File: config.mk
export PLATFORM = asap7
export DESIGN_NAME = ps2_key_ctrl
export DESIGN_NICKNAME = d
export VERILOG_FILES = /design/src/rtl/ps2_pkg.sv /design/src/rtl/ps2_event_fifo.sv /design/src/rtl/ps2_key_ctrl.sv
export SDC_FILE = /design/constraint.sdc
export NUM_CORES = 1
export LEC_CHECK = 0
export BUFFER_PORTS_ARGS = -buffer_cell BUFx4_ASAP7_75t_R
export CAP_MARGIN = 0
export CORE_MARGIN = 1.5
export CORE_UTILIZATION = 30
export CORNER = TC
export CTS_BUF_LIST = BUFx16f_ASAP7_75t_R
export CTS_CLUSTER_SIZE = 24
export DETAILED_ROUTE_END_ITERATION = 12
export PLACE_DENSITY = 0.53
export SKIP_CTS_REPAIR_TIMING = 1
export SLEW_MARGIN = 20
export SYNTH_ARGS = -nofsm -noshare
export SYNTH_HDL_FRONTEND = slang
export SYNTH_HIERARCHICAL = 1
export SYNTH_MINIMUM_KEEP_SIZE = 0
export SYNTH_SLANG_ARGS = --single-unit
File: constraint.sdc
# times in ps, capacitances in fF
create_clock -name sysclk -period 970 [get_ports sysclk]
set_input_delay 97 -clock sysclk [delete_from_list [all_inputs] [get_ports sysclk]]
set_output_delay 97 -clock sysclk [all_outputs]
set_load 1 [all_outputs]
File: src/rtl/ps2_pkg.sv
// Shared types and byte constants for the PS/2 set-2 key sequencing controller.
package ps2_pkg;

  typedef enum logic [1:0] {
    IDLE  = 2'd0,
    EXT   = 2'd1,
    BRK   = 2'd2,
    PAUSE = 2'd3
  } state_t;

  localparam logic [7:0] PFX_EXT   = 8'hE0;
  localparam logic [7:0] PFX_BRK   = 8'hF0;
  localparam logic [7:0] PFX_PAUSE = 8'hE1;
  localparam logic [7:0] BAT_OK    = 8'hAA;
  localparam logic [7:0] BAT_FAIL  = 8'hFC;
  localparam logic [7:0] KBD_ERR0  = 8'h00;
  localparam logic [7:0] KBD_ERR1  = 8'hFF;

  typedef struct packed {
    logic       ext;
    logic       brk;
    logic [7:0] code;
  } event_t;

  // 00 and FF are keyboard-reported error/overrun codes
  function automatic logic is_kbd_err(input logic [7:0] b);
    return (b == KBD_ERR0) || (b == KBD_ERR1);
  endfunction

endpackage

File: src/rtl/ps2_event_fifo.sv
// Show-ahead synchronous FIFO holding completed key events.
module ps2_event_fifo #(
  parameter int DEPTH = 8,
  parameter int WIDTH = 10
) (
  input  logic                     clk,
  input  logic                     rst,
  input  logic                     push,
  input  logic                     pop,
  input  logic [WIDTH-1:0]         din,
  output logic                     full,
  output logic [$clog2(DEPTH):0]   count,
  output logic [WIDTH-1:0]         dout
);

  localparam int AW = $clog2(DEPTH);
  localparam logic [AW:0] FULL_CNT = (AW+1)'(DEPTH);

  logic [WIDTH-1:0] mem [DEPTH];
  logic [AW-1:0]    wr_ptr;
  logic [AW-1:0]    rd_ptr;
  logic             do_push;
  logic             do_pop;

  // a pop on an empty FIFO is ignored; a push into a full FIFO only lands if a pop frees a slot
  assign do_pop  = pop && (count != '0);
  assign do_push = push && (!full || do_pop);
  assign full    = (count == FULL_CNT);
  assign dout    = (count != '0) ? mem[rd_ptr] : '0;

  // pointers wrap naturally; the extra count bit separates full from empty
  always_ff @(posedge clk or posedge rst) begin
    if (rst) begin
      wr_ptr <= '0;
      rd_ptr <= '0;
      count  <= '0;
    end else begin
      if (do_push) wr_ptr <= wr_ptr + 1'b1;
      if (do_pop)  rd_ptr <= rd_ptr + 1'b1;
      case ({do_push, do_pop})
        2'b10:   count <= count + 1'b1;
        2'b01:   count <= count - 1'b1;
        default: count <= count;
      endcase
    end
  end

  // storage needs no reset; the output is masked while the FIFO is empty
  always_ff @(posedge clk) begin
    if (do_push) mem[wr_ptr] <= din;
  end

endmodule

File: src/rtl/ps2_key_ctrl.sv
// Turns raw set-2 scan-code bytes into complete key events with status and error tracking.
module ps2_key_ctrl
  import ps2_pkg::*;
#(
  parameter int          DEPTH   = 8,
  parameter logic [19:0] TIMEOUT = 20'd500000
) (
  input  logic       sysclk,
  input  logic       reset,
  input  logic [7:0] rx_byte,
  input  logic       rx_done,
  output logic [9:0] ev_data,
  output logic       ev_valid,
  input  logic       ev_ready,
  output logic       inhibit,
  output logic       bat_ok,
  output logic [2:0] err,
  input  logic       err_clr
);

  localparam int AW = $clog2(DEPTH);
  localparam logic [AW:0] INH_LEVEL = (AW+1)'(DEPTH-1);

  state_t      state;
  state_t      state_next;
  logic        ext;
  logic        ext_next;
  logic [2:0]  pcnt;
  logic [2:0]  pcnt_next;
  logic [19:0] tcnt;
  logic        timeout_hit;

  logic        push;
  event_t      push_ev;
  logic        set_kbd;
  logic        set_seq;
  logic        set_ovf;
  logic        bat_set;
  logic        bat_clr;

  logic        fifo_full;
  logic [AW:0] fifo_count;
  logic [9:0]  fifo_dout;

  assign timeout_hit = (state != IDLE) && (tcnt == TIMEOUT);
  assign ev_valid    = (fifo_count != '0);
  assign ev_data     = fifo_dout;
  assign set_ovf     = push && fifo_full && !(ev_valid && ev_ready);

  ps2_event_fifo #(
    .DEPTH (DEPTH),
    .WIDTH (10)
  ) u_fifo (
    .clk   (sysclk),
    .rst   (reset),
    .push  (push),
    .pop   (ev_ready),
    .din   (push_ev),
    .full  (fifo_full),
    .count (fifo_count),
    .dout  (fifo_dout)
  );

  // sequence state register together with the held ext flag and pause byte counter
  always_ff @(posedge sysclk or posedge reset) begin
    if (reset) begin
      state <= IDLE;
      ext   <= 1'b0;
      pcnt  <= 3'd0;
    end else begin
      state <= state_next;
      ext   <= ext_next;
      pcnt  <= pcnt_next;
    end
  end

  // prefix decoding: decides the next state, any event to push and any flags to raise
  always_comb begin
    state_next = state;
    ext_next   = ext;
    pcnt_next  = pcnt;
    push       = 1'b0;
    push_ev    = '0;
    set_kbd    = 1'b0;
    set_seq    = 1'b0;
    bat_set    = 1'b0;
    bat_clr    = 1'b0;

    if (rx_done) begin
      case (state)
        IDLE: begin
          case (rx_byte)
            PFX_EXT: begin
              state_next = EXT;
              ext_next   = 1'b0;
            end
            PFX_BRK: begin
              state_next = BRK;
              ext_next   = 1'b0;
            end
            PFX_PAUSE: begin
              state_next = PAUSE;
              pcnt_next  = 3'd7;
            end
            BAT_OK:   bat_set = 1'b1;
            BAT_FAIL: begin
              bat_clr = 1'b1;
              set_kbd = 1'b1;
            end
            KBD_ERR0, KBD_ERR1: set_kbd = 1'b1;
            default: begin
              push    = 1'b1;
              push_ev = '{ext: 1'b0, brk: 1'b0, code: rx_byte};
            end
          endcase
        end
        EXT: begin
          if (rx_byte == PFX_BRK) begin
            state_next = BRK;
            ext_next   = 1'b1;
          end else if (is_kbd_err(rx_byte)) begin
            set_kbd    = 1'b1;
            state_next = IDLE;
          end else if (rx_byte == PFX_EXT || rx_byte == PFX_PAUSE) begin
            set_seq    = 1'b1;
            state_next = IDLE;
          end else begin
            push       = 1'b1;
            push_ev    = '{ext: 1'b1, brk: 1'b0, code: rx_byte};
            state_next = IDLE;
          end
        end
        BRK: begin
          state_next = IDLE;
          if (is_kbd_err(rx_byte)) begin
            set_kbd = 1'b1;
          end else if (rx_byte == PFX_EXT || rx_byte == PFX_PAUSE || rx_byte == PFX_BRK) begin
            set_seq = 1'b1;
          end else begin
            push    = 1'b1;
            push_ev = '{ext: ext, brk: 1'b1, code: rx_byte};
          end
        end
        PAUSE: begin
          if (pcnt <= 3'd1) begin
            push       = 1'b1;
            push_ev    = '{ext: 1'b1, brk: 1'b0, code: PFX_PAUSE};
            pcnt_next  = 3'd0;
            state_next = IDLE;
          end else begin
            pcnt_next = pcnt - 3'd1;
          end
        end
        default: state_next = IDLE;
      endcase
    end else if (timeout_hit) begin
      set_seq    = 1'b1;
      state_next = IDLE;
    end

    if (state_next == IDLE) begin
      ext_next  = 1'b0;
      pcnt_next = 3'd0;
    end
  end

  // inter-byte timer: runs only while a multi-byte sequence is open
  always_ff @(posedge sysclk or posedge reset) begin
    if (reset) begin
      tcnt <= '0;
    end else if (rx_done || state_next == IDLE) begin
      tcnt <= '0;
    end else begin
      tcnt <= tcnt + 20'd1;
    end
  end

  // sticky error flags; a fresh error in the clearing cycle survives the clear
  always_ff @(posedge sysclk or posedge reset) begin
    if (reset) begin
      err <= 3'b000;
    end else begin
      err <= (err_clr ? 3'b000 : err) | {set_ovf, set_kbd, set_seq};
    end
  end

  // self-test status and the registered flow-control request
  always_ff @(posedge sysclk or posedge reset) begin
    if (reset) begin
      bat_ok  <= 1'b0;
      inhibit <= 1'b0;
    end else begin
      if (bat_set)      bat_ok <= 1'b1;
      else if (bat_clr) bat_ok <= 1'b0;
      inhibit <= (fifo_count >= INH_LEVEL);
    end
  end

endmodule

# Word-level counts from Yosys, hierarchy flattened
# Memories as Yosys holds them, arrays and structs flattened.
# Cells that the tools add are included.
dict set report totals {
  regBits 41
  ram_bits 80
  in_bits 13
  out_inout_bits 16
  elab_cells 124
  n_memories 1
}
# name words width read_ports rd_ports_with_merged_regs wr line
set mem_list {}
lappend mem_list {u_fifo.mem 8 10 1 0 1 ps2_event_fifo.sv:19} ;# logic [WIDTH-1:0] mem [DEPTH];
dict set report op_classes {
  addsub 6
  n_lt_le_gt_ge 2
  n_eq_ne 16
  muxes 61
  n_bitwise 1
  n_reduce_logical 27
}
# operator count
set op_table {}
lappend op_table {{$mux 10} 8}
lappend op_table {{$eq 8x8->1 const B} 6}
lappend op_table {{$pmux 10 s4} 1}
lappend op_table {{$mux 1} 33}
lappend op_table {{$add 20x1->20 const B} 1}
lappend op_table {{$eq 20x19->1 const B} 1}
lappend op_table {{$mux 20} 1}
lappend op_table {{$mux 3} 5}
lappend op_table {{$ne 3x3->1 const B} 3}
lappend op_table {{$logic_not 8->1} 1}
lappend op_table {{$mux 2} 4}
lappend op_table {{$mux 8} 1}
lappend op_table {{$pmux 2 s4} 1}
lappend op_table {{$pmux 4 s2} 1}
lappend op_table {{$reduce_bool 2->1} 4}
lappend op_table {{$reduce_or 7->1} 1}
lappend op_table {{$add 3x1->3 const B} 2}
lappend op_table {{$eq 2x2->1 const B} 3}
lappend op_table {{$pmux 2 s3} 1}
lappend op_table {{$pmux 3 s2} 1}
lappend op_table {{$reduce_bool 3->1} 2}
lappend op_table {{$logic_and 1x1->1} 5}
lappend op_table {{$logic_or 1x1->1} 5}
lappend op_table {{$add 4x1->4 const B} 1}
lappend op_table {{17 further kinds} 21}

# Logic depth before layout (Yosys ltp)
# Gate-level depths: netlist of the first run.
dict set report logic_depth {
  word_depth 10
  depth_mapped 15
  ltp_nobuf 12
}

# By module
# The synthesis of the first run kept the hierarchy.
# mod n_inst cells_per_inst area_each_um2 seq_area_each_um2
set modules_own_cells {}
lappend modules_own_cells {ps2_event_fifo 1 525 66.106 27.119}
lappend modules_own_cells {ps2_key_ctrl 1 216 29.641 11.751}

# Least setup slack after synthesis of the first run
# OpenSTA, ideal clock, no wires.
dict set report synth_timing {
  path_type {input port to flip-flop}
  start {input port rx_byte[6]}
  end {register u_fifo.count[1]}
  setup_ps 28.1
  arrival_ps 510.7
  required_ps 941.9
  path_slack_ps 431.2
  cell_stages 14
  path_buffers 3
  path_cell_list {BUFx6f -> AND4x2 -> AND5x2 -> NOR2x1 -> OA211x2 -> BUFx6f -> OR2x4 -> BUFx3 -> OR3x1 -> INVx1 -> FAx1 -> AND4x1 -> AO21x1 -> AOI211x1}
}
dict set report synth_via {
  elab_chain_cells 10
  elab_cells_between_ends 24
  cone_classes {8 x eq/ne; 9 x mux; 7 x reduce/logical}
}
# element line
set synth_lines {}
lappend synth_lines {{start, declared} ps2_key_ctrl.sv:10} ;# input logic [7:0] rx_byte,
lappend synth_lines {{$eq 8x8->1} {ps2_key_ctrl.sv:92, ps2_key_ctrl.sv:124, ps2_key_ctrl.sv:137}}
lappend synth_lines {{$logic_or 1x1->1} {ps2_key_ctrl.sv:124, ps2_key_ctrl.sv:137}}
lappend synth_lines {{$mux 1 / $logic_or 1x1->1 (equally long branches)} {ps2_key_ctrl.sv:124, ps2_key_ctrl.sv:137}}
lappend synth_lines {{$mux 1 (on tied branches)} {ps2_key_ctrl.sv:121, ps2_key_ctrl.sv:137}}
lappend synth_lines {{$mux 1 (on tied branches)} {ps2_key_ctrl.sv:118, ps2_key_ctrl.sv:135}}
lappend synth_lines {{$pmux 1 s4 *} ps2_key_ctrl.sv:90} ;# case (state)
lappend synth_lines {{$mux 1 *} ps2_key_ctrl.sv:89} ;# if (rx_done) begin
lappend synth_lines {{named net push} ps2_key_ctrl.sv:33} ;# logic push;
lappend synth_lines {{$logic_and 1x1->1 *} ps2_event_fifo.sv:27} ;# assign do_push = push && (!full || do_pop);
lappend synth_lines {{$eq 2x1->1 / $eq 2x2->1 (equally long branches)} ps2_event_fifo.sv:40} ;# case ({do_push, do_pop})
lappend synth_lines {{$pmux 4 s2 / $reduce_bool 2->1 (equally long branches)} --}
lappend synth_lines {{end signal, assigned} ps2_event_fifo.sv:41} ;# 2'b10: count <= count + 1'b1;
lappend synth_lines {{end signal, assigned} ps2_event_fifo.sv:42} ;# 2'b01: count <= count - 1'b1;
lappend synth_lines {{end signal, assigned} ps2_event_fifo.sv:43} ;# default: count <= count;
lappend synth_lines {{end, declared} ps2_event_fifo.sv:12} ;# output logic [$clog2(DEPTH):0] count,
# Mark *: on every way through the listed nets, which the timed path passes. The rest lies on a longest branch.
# A chain may end at the register's enable or synchronous reset.

# Worst setup path after layout of the first run
dict set report layout_timing {
  start {input port rx_byte[0]}
  end {register u_fifo.count[1]}
}
# The elaborated chain is that of the path after synthesis.

==> flow_summary.ini, run 1 <==
[logic_synthesis]
async_flop_share_pct = 33.9
synth.area.top_cells = DFFHQNx1, DFFASRHQNx1, AO21x1
synth_cell_type_count = 46
yosysWarnings = 33
synth_ff_type = DFFHQNx1
synth.top_cell.area_share_pct = 24.4
syn_inst = 741
ys_top_cells_by_count = INVx1, DFFHQNx1, AO21x1, AND3x1, NAND2x1
yosysSeqAreaShare_pct = 40.6
synth_most_common_cell = INVx1
synth_area_sq_um = 95.7
yosysTopAreaCell = DFFHQNx1
synth-seq-cells = 121
syn_area_per_cell_sq_um = 0.129

[power_and_ir_drop]
pwr-share-clk_pct = 29.5
ir_worst_vdd_uv = 2650
fin_total_pwr_mw = 0.808
pwr-share-comb_pct = 38.7
p_sw_mw = 0.260
p_leak_nw = 90.2
sequentialPowerShare_pct = 31.7
netSwitchingFraction_pct = 32.2
p_int_mw = 0.548
power.density_nw_per_um2 = 7460

[clock_tree]
cts_tree = done
cts.clk_slew.worst_paths_ps = 12
cts_sinks = 121
cts-root-buf = BUFx16f
cts_buffers = 17
cts_max_level = 4
clock_latency_ps = 59
clockBufferDepth = 2

[die]
dieArea_sq_um = 435
fp.dieW_um = 20.9
start_util_pct = 30.6
num_io_pins = 29
die_h_um = 20.9
coreArea_sq_um = 313
fp-row-count = 65

[layout]
syn2layout_area_growth_pct = 13.2
nets = 800
drive_above_1_share_pct = 29.4
diodes = 0
fin_util_pct = 34.6
final_cells = 928
postLayoutCellArea_sq_um = 108

[drt]
viasPerCell = 7.05
wire_per_inst_um = 2.16
drc = 0
ant_nets = 0
drt_iter0_drc = 189
firstDrtPassIters = 4
dr_total_vias = 6545
finalWirelength_mm = 2.00

[timing]
finalSetupViolCount = 0
tightestPinTransition_ps = 238
fmax_mhz = 1960
drv_slew = 0
max_slew_margin_pct = 25.5
finClkSkew_ps = 5.27
post-route-period-util_pct = 52.6
finalHoldViolCount = 0
rsz0062_at_grt = false
worst_hold_slack_ps = 64.6
period_needed_ps = 510
fin_ws_ps = 460
fin_tns_setup_ps = 0

[min_path]
min_path_type = reg -> reg

[setup_path]
criticalPathCategory = in -> reg
crit_slowest_cell = FAx1
critPathBufInv = 2
arrival_ps = 542
slowest_delay_ps = 72
required_ps = 1001
cp-start-kind = input pin
critPathCaptureType = flip-flop
cpMostUsedCell = AND4x1
r2r_end = u_fifo/count[1]
regToRegStartpoint = state[0]
reg2reg_depth = 10
cp_top_family = simple AND/OR/NAND/NOR gates
cp_max_fo = 13
startpoint = rx_byte[0]
worstPathCellList = BUFx4 -> OR4x1 -> OR2x2 -> AND4x1 -> OA211x2 -> OR2x4 -> OR3x1 -> INVx1 -> FAx1 -> AND4x1 -> AO21x1 -> AOI211x1
rrSetupSlack_ps = 489
path_depth = 12
crit_end = u_fifo/count[1]

[place]
pre_cts_ws_ps = 403
dpl.hpwl_mm = 1.33
dpl_cell_area_sq_um = 100
gp_congestion = 0.540
port_buffers = 28
place_inst = 897

[global_route]
overflow = 0
grt_pass1_wl_mm = 3.11
grt_pass1_vias = 5806
grt_max_degree = 52
groute.usage.overall_pct = 5.60

[run]
maxCapViolCount = 0

[status]
status = finished, final reports clean
worst reg2reg max path, delay by kind of cell (launching register included):
kind                     cells  stage delay, ps
AND/OR/NAND/NOR              6             227
flip-flops                   1             100
adder cells (fa/ha/maj)      1              73
AO/OA/AOI/OAI                2              38
buffers and inverters        1              20
state kept, by name, indices dropped and copies added, names as in the netlist:
register / count
bat_ok: 1
err: 3
ext: 1
inhibit: 1
pcnt: 3
state: 2
tcnt: 20
u_fifo/count: 4
u_fifo/mem: 80
u_fifo/rd_ptr: 3
u_fifo/wr_ptr: 3
area by class of cell:
cell class / count / area (sq um)
Clock buffer: 23 / 7.38
Clock inverter: 8 / 0.525
Fill cell: 1470 / 204
Inverter: 85 / 3.72
Multi-Input combinational cell: 489 / 49.1
Sequential cell: 121 / 38.9
Tap cell: 130 / 3.79
Tie cell: 41 / 1.79
Timing Repair Buffer: 31 / 3.12
layout by cell type (no fill, tap or decap), types with 2 or more instances in the layout:
cell,n
TIEHIx1,41
OR3x1,10
AND4x2,3
AND4x1,15
DFFHQNx1,80
OA211x2,28
OR4x1,13
DFFASRHQNx1,41
AO21x1,75
AO221x2,2
INVx1,86
OA21x2,41
AND3x1,71
AO22x1,2
AOI22x1,10
AO21x2,18
AOI211x1,2
BUFx16f,23
XNOR2x2,2
OAI22x1,2
BUFx3,3
INVx2,4
BUFx4,28
OR5x1,4
NOR2x1,12
NOR3x1,2
OA22x2,2
OAI21x1,18
INVx3,2
NAND3x1,4
AND2x2,47
NAND2x1,64
OR2x2,16
XOR2x2,6
AO211x2,2
AOI21x1,7
power groups by stage:
stage	Sequential, mW	Clock (mW)	Combinational [mW]
after global placement	0.260	0	0.314
after floorplan	0.251	0	0.277
after CTS	0.257	0.241	0.316
after global routing	0.260	0.246	0.331
final	0.257	0.239	0.313
after detailed placement	0.260	0	0.315
metal layers:
| layer | GRT usage, % | wire, um | vias to the layer above |
|---|---|---|---|
| M2 | 14.0 | 921 | 3715 |
| M6 | 0 | 0 | 0 |
| M5 | 1.18 | 28 | 0 |
| M3 | 10.5 | 940 | 219 |
| M4 | 1.60 | 113 | 28 |
| M7 | 0 | 0 | - |
| M1 | - | - | 2583 |
logic make-up (layout without fill, tap and decap cells):
family,count (synthesis),in the layout,synth area share [%]
AND/OR/NAND/NOR,268,268,26.0
flip-flops,121,121,40.6
other,2,41,0.0914
buffers and inverters,129,147,7.98
adder cells (fa/ha/maj),1,1,0.213
AO/OA/AOI/OAI,211,211,23.6
XOR/XNOR,9,9,1.52
worst min-delay path by stage:
| stage | start | to | cells past startpoint |
|---|---|---|---|
| floorplan | u_fifo/mem[6][0] | u_fifo/mem[6][0] | 2 |
| global placement | u_fifo/mem[6][5] | u_fifo/mem[6][5] | 2 |
| detailed placement | u_fifo/mem[6][5] | u_fifo/mem[6][5] | 2 |
| CTS | reset | tcnt[12] | 2 |
| global route | u_fifo/mem[6][0] | u_fifo/mem[6][0] | 2 |
| finish | u_fifo/mem[6][3] | u_fifo/mem[6][3] | 2 |
Power figures use the tool's default switching activity.
==> inputs of run 2 (changes only) <==
Clock period 970 ps to 490 ps, I/O delays scaled along.
==> flow_summary.ini, run 2 (synthesis gave the netlist of run 1 again) <==
[power_and_ir_drop]
p_leak_nw = 91.8
fin_total_pwr_mw = 1.59
power.density_nw_per_um2 = 14400
ir_worst_vdd_uv = 4950

[layout]
diodes = 0
largest_registers = u_fifo/mem: 80 flops, tcnt: 20 flops, u_fifo/count: 4 flops
largest_reg_flops = 80
syn2layout_area_growth_pct = 15.3
layout_common_cells = INVx1, DFFHQNx1, AO21x1, AND3x1, NAND2x1
nets = 814
postLayoutCellArea_sq_um = 110
final_common_cell = INVx1
regMostFlops = u_fifo/mem
fin_util_pct = 35.3
drive_above_1_share_pct = 31.0

[place]
gp_congestion = 0.558
port_buffers = 28
dpl_cell_area_sq_um = 102
dpl.hpwl_mm = 1.39

[die]
die_h_um = 20.9
fp.dieW_um = 20.9
dieArea_sq_um = 435
start_util_pct = 30.6
coreArea_sq_um = 313
fp-row-count = 65
num_io_pins = 29

[drt]
wire_per_inst_um = 2.17
viasPerCell = 7.02
dr_total_vias = 6617
drt_iter0_drc = 235
firstDrtPassIters = 4
ant_nets = 0
finalWirelength_mm = 2.04
drc = 0

[setup_path]
criticalPathCategory = reg -> out
cp_max_fo = 30
critPathCaptureType = output pin
startpoint = u_fifo/rd_ptr[0]
arrival_ps = 376
regToRegStartpoint = state[0]
required_ps = 441
cp-start-kind = flip-flop

[clock_tree]
clockBufferDepth = 2
clock_latency_ps = 61
cts_sinks = 121
cts-root-buf = BUFx16f
cts.clk_slew.worst_paths_ps = 12
cts_max_level = 4
cts_buffers = 17
cts_tree = done

[timing]
worst_hold_slack_ps = 16.2
fmax_mhz = 2350
fin_tns_setup_ps = 0
finClkSkew_ps = 7.21
max_slew_margin_pct = 33.8
rsz0062_at_grt = false
post-route-period-util_pct = 86.8
period_needed_ps = 425
drv_slew = 0
tightestPinTransition_ps = 212
finalSetupViolCount = 0
finalHoldViolCount = 0

[global_route]
groute.usage.overall_pct = 5.77
grt_pass1_wl_mm = 3.20
grt_util_m2_pct = 14.1
grt_max_degree = 39
grt_pass1_vias = 6030
grtUsagem3_pct = 10.9
overflow = 0
top_usage_layer = M2
grt_use_m4_pct = 1.62

[min_path]
min_path_type = in -> async

[status]
status = finished, final reports clean

[run]
maxCapViolCount = 0
## run 2: metal layers
metal	wire length, um	vias up
M3	965	250
M4	116	33
M5	42	0
M1	-	2613
M2	918	3721
M7	0	-
M6	0	0
## run 2: area by class of cell
class / instances / area [sq um]
Sequential cell: 121 / 38.9
Tie cell: 41 / 1.79
Clock inverter: 12 / 2.20
Inverter: 85 / 3.73
Tap cell: 130 / 3.79
Clock buffer: 20 / 6.42
Multi-Input combinational cell: 489 / 49.1
Timing Repair Buffer: 45 / 4.40
Fill cell: 1504 / 202
## run 2: where the power goes
part | leakage [nW] | internal [mW] | total (mW) | switching [mW]
logic | 55.9 | 0.333 | 0.630 | 0.298
clock network | 11.6 | 0.291 | 0.456 | 0.165
registers | 24.3 | 0.433 | 0.507 | 0.0733
## run 2: critical path, stage by stage, from the launching register on
cell and delay (ps):
DFFASRHQNx1 104, INVx1 29, BUFx3 49, AO21x1 34
AOI22x1 16, OA211x2 45, BUFx4 27
## run 2: final timing paths
kind | end | slack [ps] | depth (start not counted)
max | ev_data[5] | 65 | 6
max reg2reg | u_fifo/count[1] | 68 | 10
min in group sysclk | err[1] | 29 | 2
min reg2reg | u_fifo/mem[6][0] | 64 | 2
min | tcnt[4] | 16 | 2
max in group asynchronous | bat_ok | 385 | 3
## run 2: stage by stage
step	setup WS (ps)	std cells
after detailed placement	22.1	911
after global placement	25.4	911
after global routing	48.9	943
final	64.6	943
after CTS	62.4	943
after floorplan	1.75	780
==> inputs of run 3 (changes only) <==
Settings changed: CORE_MARGIN 1.5 to 0.5, PLACE_DENSITY 0.53 to 0.51.
Clock period 490 ps to 510 ps, I/O delays scaled along.
==> flow_summary.ini, run 3 (synthesis gave the netlist of run 1 again) <==
[status]
status = finished, final reports clean

[layout]
layout_common_cells = INVx1, DFFHQNx1, AO21x1, AND3x1, NAND2x1
nets = 811
syn2layout_area_growth_pct = 13.4
fin_util_pct = 34.2
final_common_cell = INVx1
largest_registers = u_fifo/mem: 80 flops, tcnt: 20 flops, u_fifo/count: 4 flops
diodes = 0
regMostFlops = u_fifo/mem
largest_reg_flops = 80
drive_above_1_share_pct = 30.6

[place]
gp_congestion = 0.542
dpl.hpwl_mm = 1.37
port_buffers = 28

[setup_path]
crit_slowest_cell = FAx1
worstPathCellList = BUFx3 -> OR2x2 -> OA211x2 -> OR2x4 -> OR3x1 -> INVx1 -> FAx1 -> AND4x1 -> AO21x1 -> AOI211x1
required_ps = 545
criticalPathCategory = reg -> reg
cp_max_fo = 13
cp_top_family = simple AND/OR/NAND/NOR gates
slowest_delay_ps = 71
critPathBufInv = 2
critPathCaptureType = flip-flop
cp-start-kind = flip-flop
arrival_ps = 473

[timing]
worst_hold_slack_ps = 20.5
finalHoldViolCount = 0
fmax_mhz = 2280
max_slew_margin_pct = 34.4
period_needed_ps = 438
finalSetupViolCount = 0
drv_slew = 0
finClkSkew_ps = 5.63
tightestPinTransition_ps = 210
fin_tns_setup_ps = 0
post-route-period-util_pct = 85.9
rsz0062_at_grt = false

[clock_tree]
cts_sinks = 121
cts-root-buf = BUFx16f
cts.clk_slew.worst_paths_ps = 11
cts_max_level = 4
clockBufferDepth = 2
cts_buffers = 17
clock_latency_ps = 61
cts_tree = done

[drt]
drt_iter0_drc = 186
firstDrtPassIters = 4
dr_total_vias = 6570
ant_nets = 0
wire_per_inst_um = 2.19
viasPerCell = 6.97
finalWirelength_mm = 2.06
drc = 0

[global_route]
grt_pass1_wl_mm = 3.20
groute.usage.overall_pct = 7.16
grt_pass1_vias = 5906
overflow = 0
grt_max_degree = 52

[min_path]
min_path_type = in -> async

[die]
fp-row-count = 66
start_util_pct = 30.2
coreArea_sq_um = 318
num_io_pins = 29
fp.dieW_um = 18.9
die_h_um = 18.9
dieArea_sq_um = 356

[power_and_ir_drop]
netSwitchingFraction_pct = 34.1
ir_worst_vdd_uv = 5380
pwr-share-comb_pct = 40.7
p_sw_mw = 0.511
p_int_mw = 0.987
fin_total_pwr_mw = 1.50
p_leak_nw = 90.2
sequentialPowerShare_pct = 32.3
pwr-share-clk_pct = 26.9
power.density_nw_per_um2 = 13800

[run]
maxCapViolCount = 0
[run 3: cell types whose count changed in the layout (fill, tap and decap cells not counted), sizes merged]
cell,delta
CKINVDC,-4
INV,+6
BUF,-5
[run 3: layer usage]
layer / global-route usage [%] / vias up / wire length, um
M7: 0 / - / 0
M6: 0 / 0 / 0
M5: 1.49 / 0 / 23
M4: 2.17 / 26 / 102
M3: 13.7 / 215 / 997
M2: 17.6 / 3723 / 936
M1: - / 2606 / -
[run 3: stage by stage]
stage          setup slack [ps]  std cells  cell area, sq um
4_1_cts                    76.4        942               109
3_5_place_dp               22.4        910               101
3_3_place_gp               27.3        910               101
2_1_floorplan              17.2        780              97.5
6_report                   71.8        942               109
5_1_grt                    61.7        942               109
[run 3: path summary, 6_finish.rpt]
path                             startpoint                to  slack [ps]  cells after the start
setup / recovery                   state[0]   u_fifo/count[1]          72                     10
hold / removal                        reset   u_fifo/count[0]          21                      2
setup reg to reg                   state[0]   u_fifo/count[1]          72                     10
hold reg to reg            u_fifo/mem[6][7]  u_fifo/mem[6][7]          65                      2
max in group asynchronous             reset            bat_ok         444                      3
min in group sysclk                 err_clr            err[1]          33                      3
[run 3: worst register-to-register path: cells and delay by family (launching register included)]
family	cells	stage delay, ps
compound gates	3	78
fa+ha+maj	1	71
flops	1	62
buf+inv	2	54
simple gates	4	148
[run 3: power groups by stage]
| stage | sequential (mW) | combinational, mW | clock, mW |
|---|---|---|---|
| finish | 0.485 | 0.610 | 0.404 |
| global route | 0.491 | 0.640 | 0.418 |
| CTS | 0.485 | 0.613 | 0.408 |
| detailed placement | 0.491 | 0.610 | 0 |
| global placement | 0.491 | 0.611 | 0 |
| floorplan | 0.477 | 0.527 | 0 |
[run 3: cell type report]
class | instances | area [sq um]
timing repair buffer | 42 | 4.08
tie | 41 | 1.79
clock buffer | 18 | 5.77
multi-input combinational | 489 | 49.1
fill | 1534 | 209
clock inverter | 14 | 1.39
sequential | 121 | 38.9
tap | 132 | 3.85
inverter | 85 | 3.72
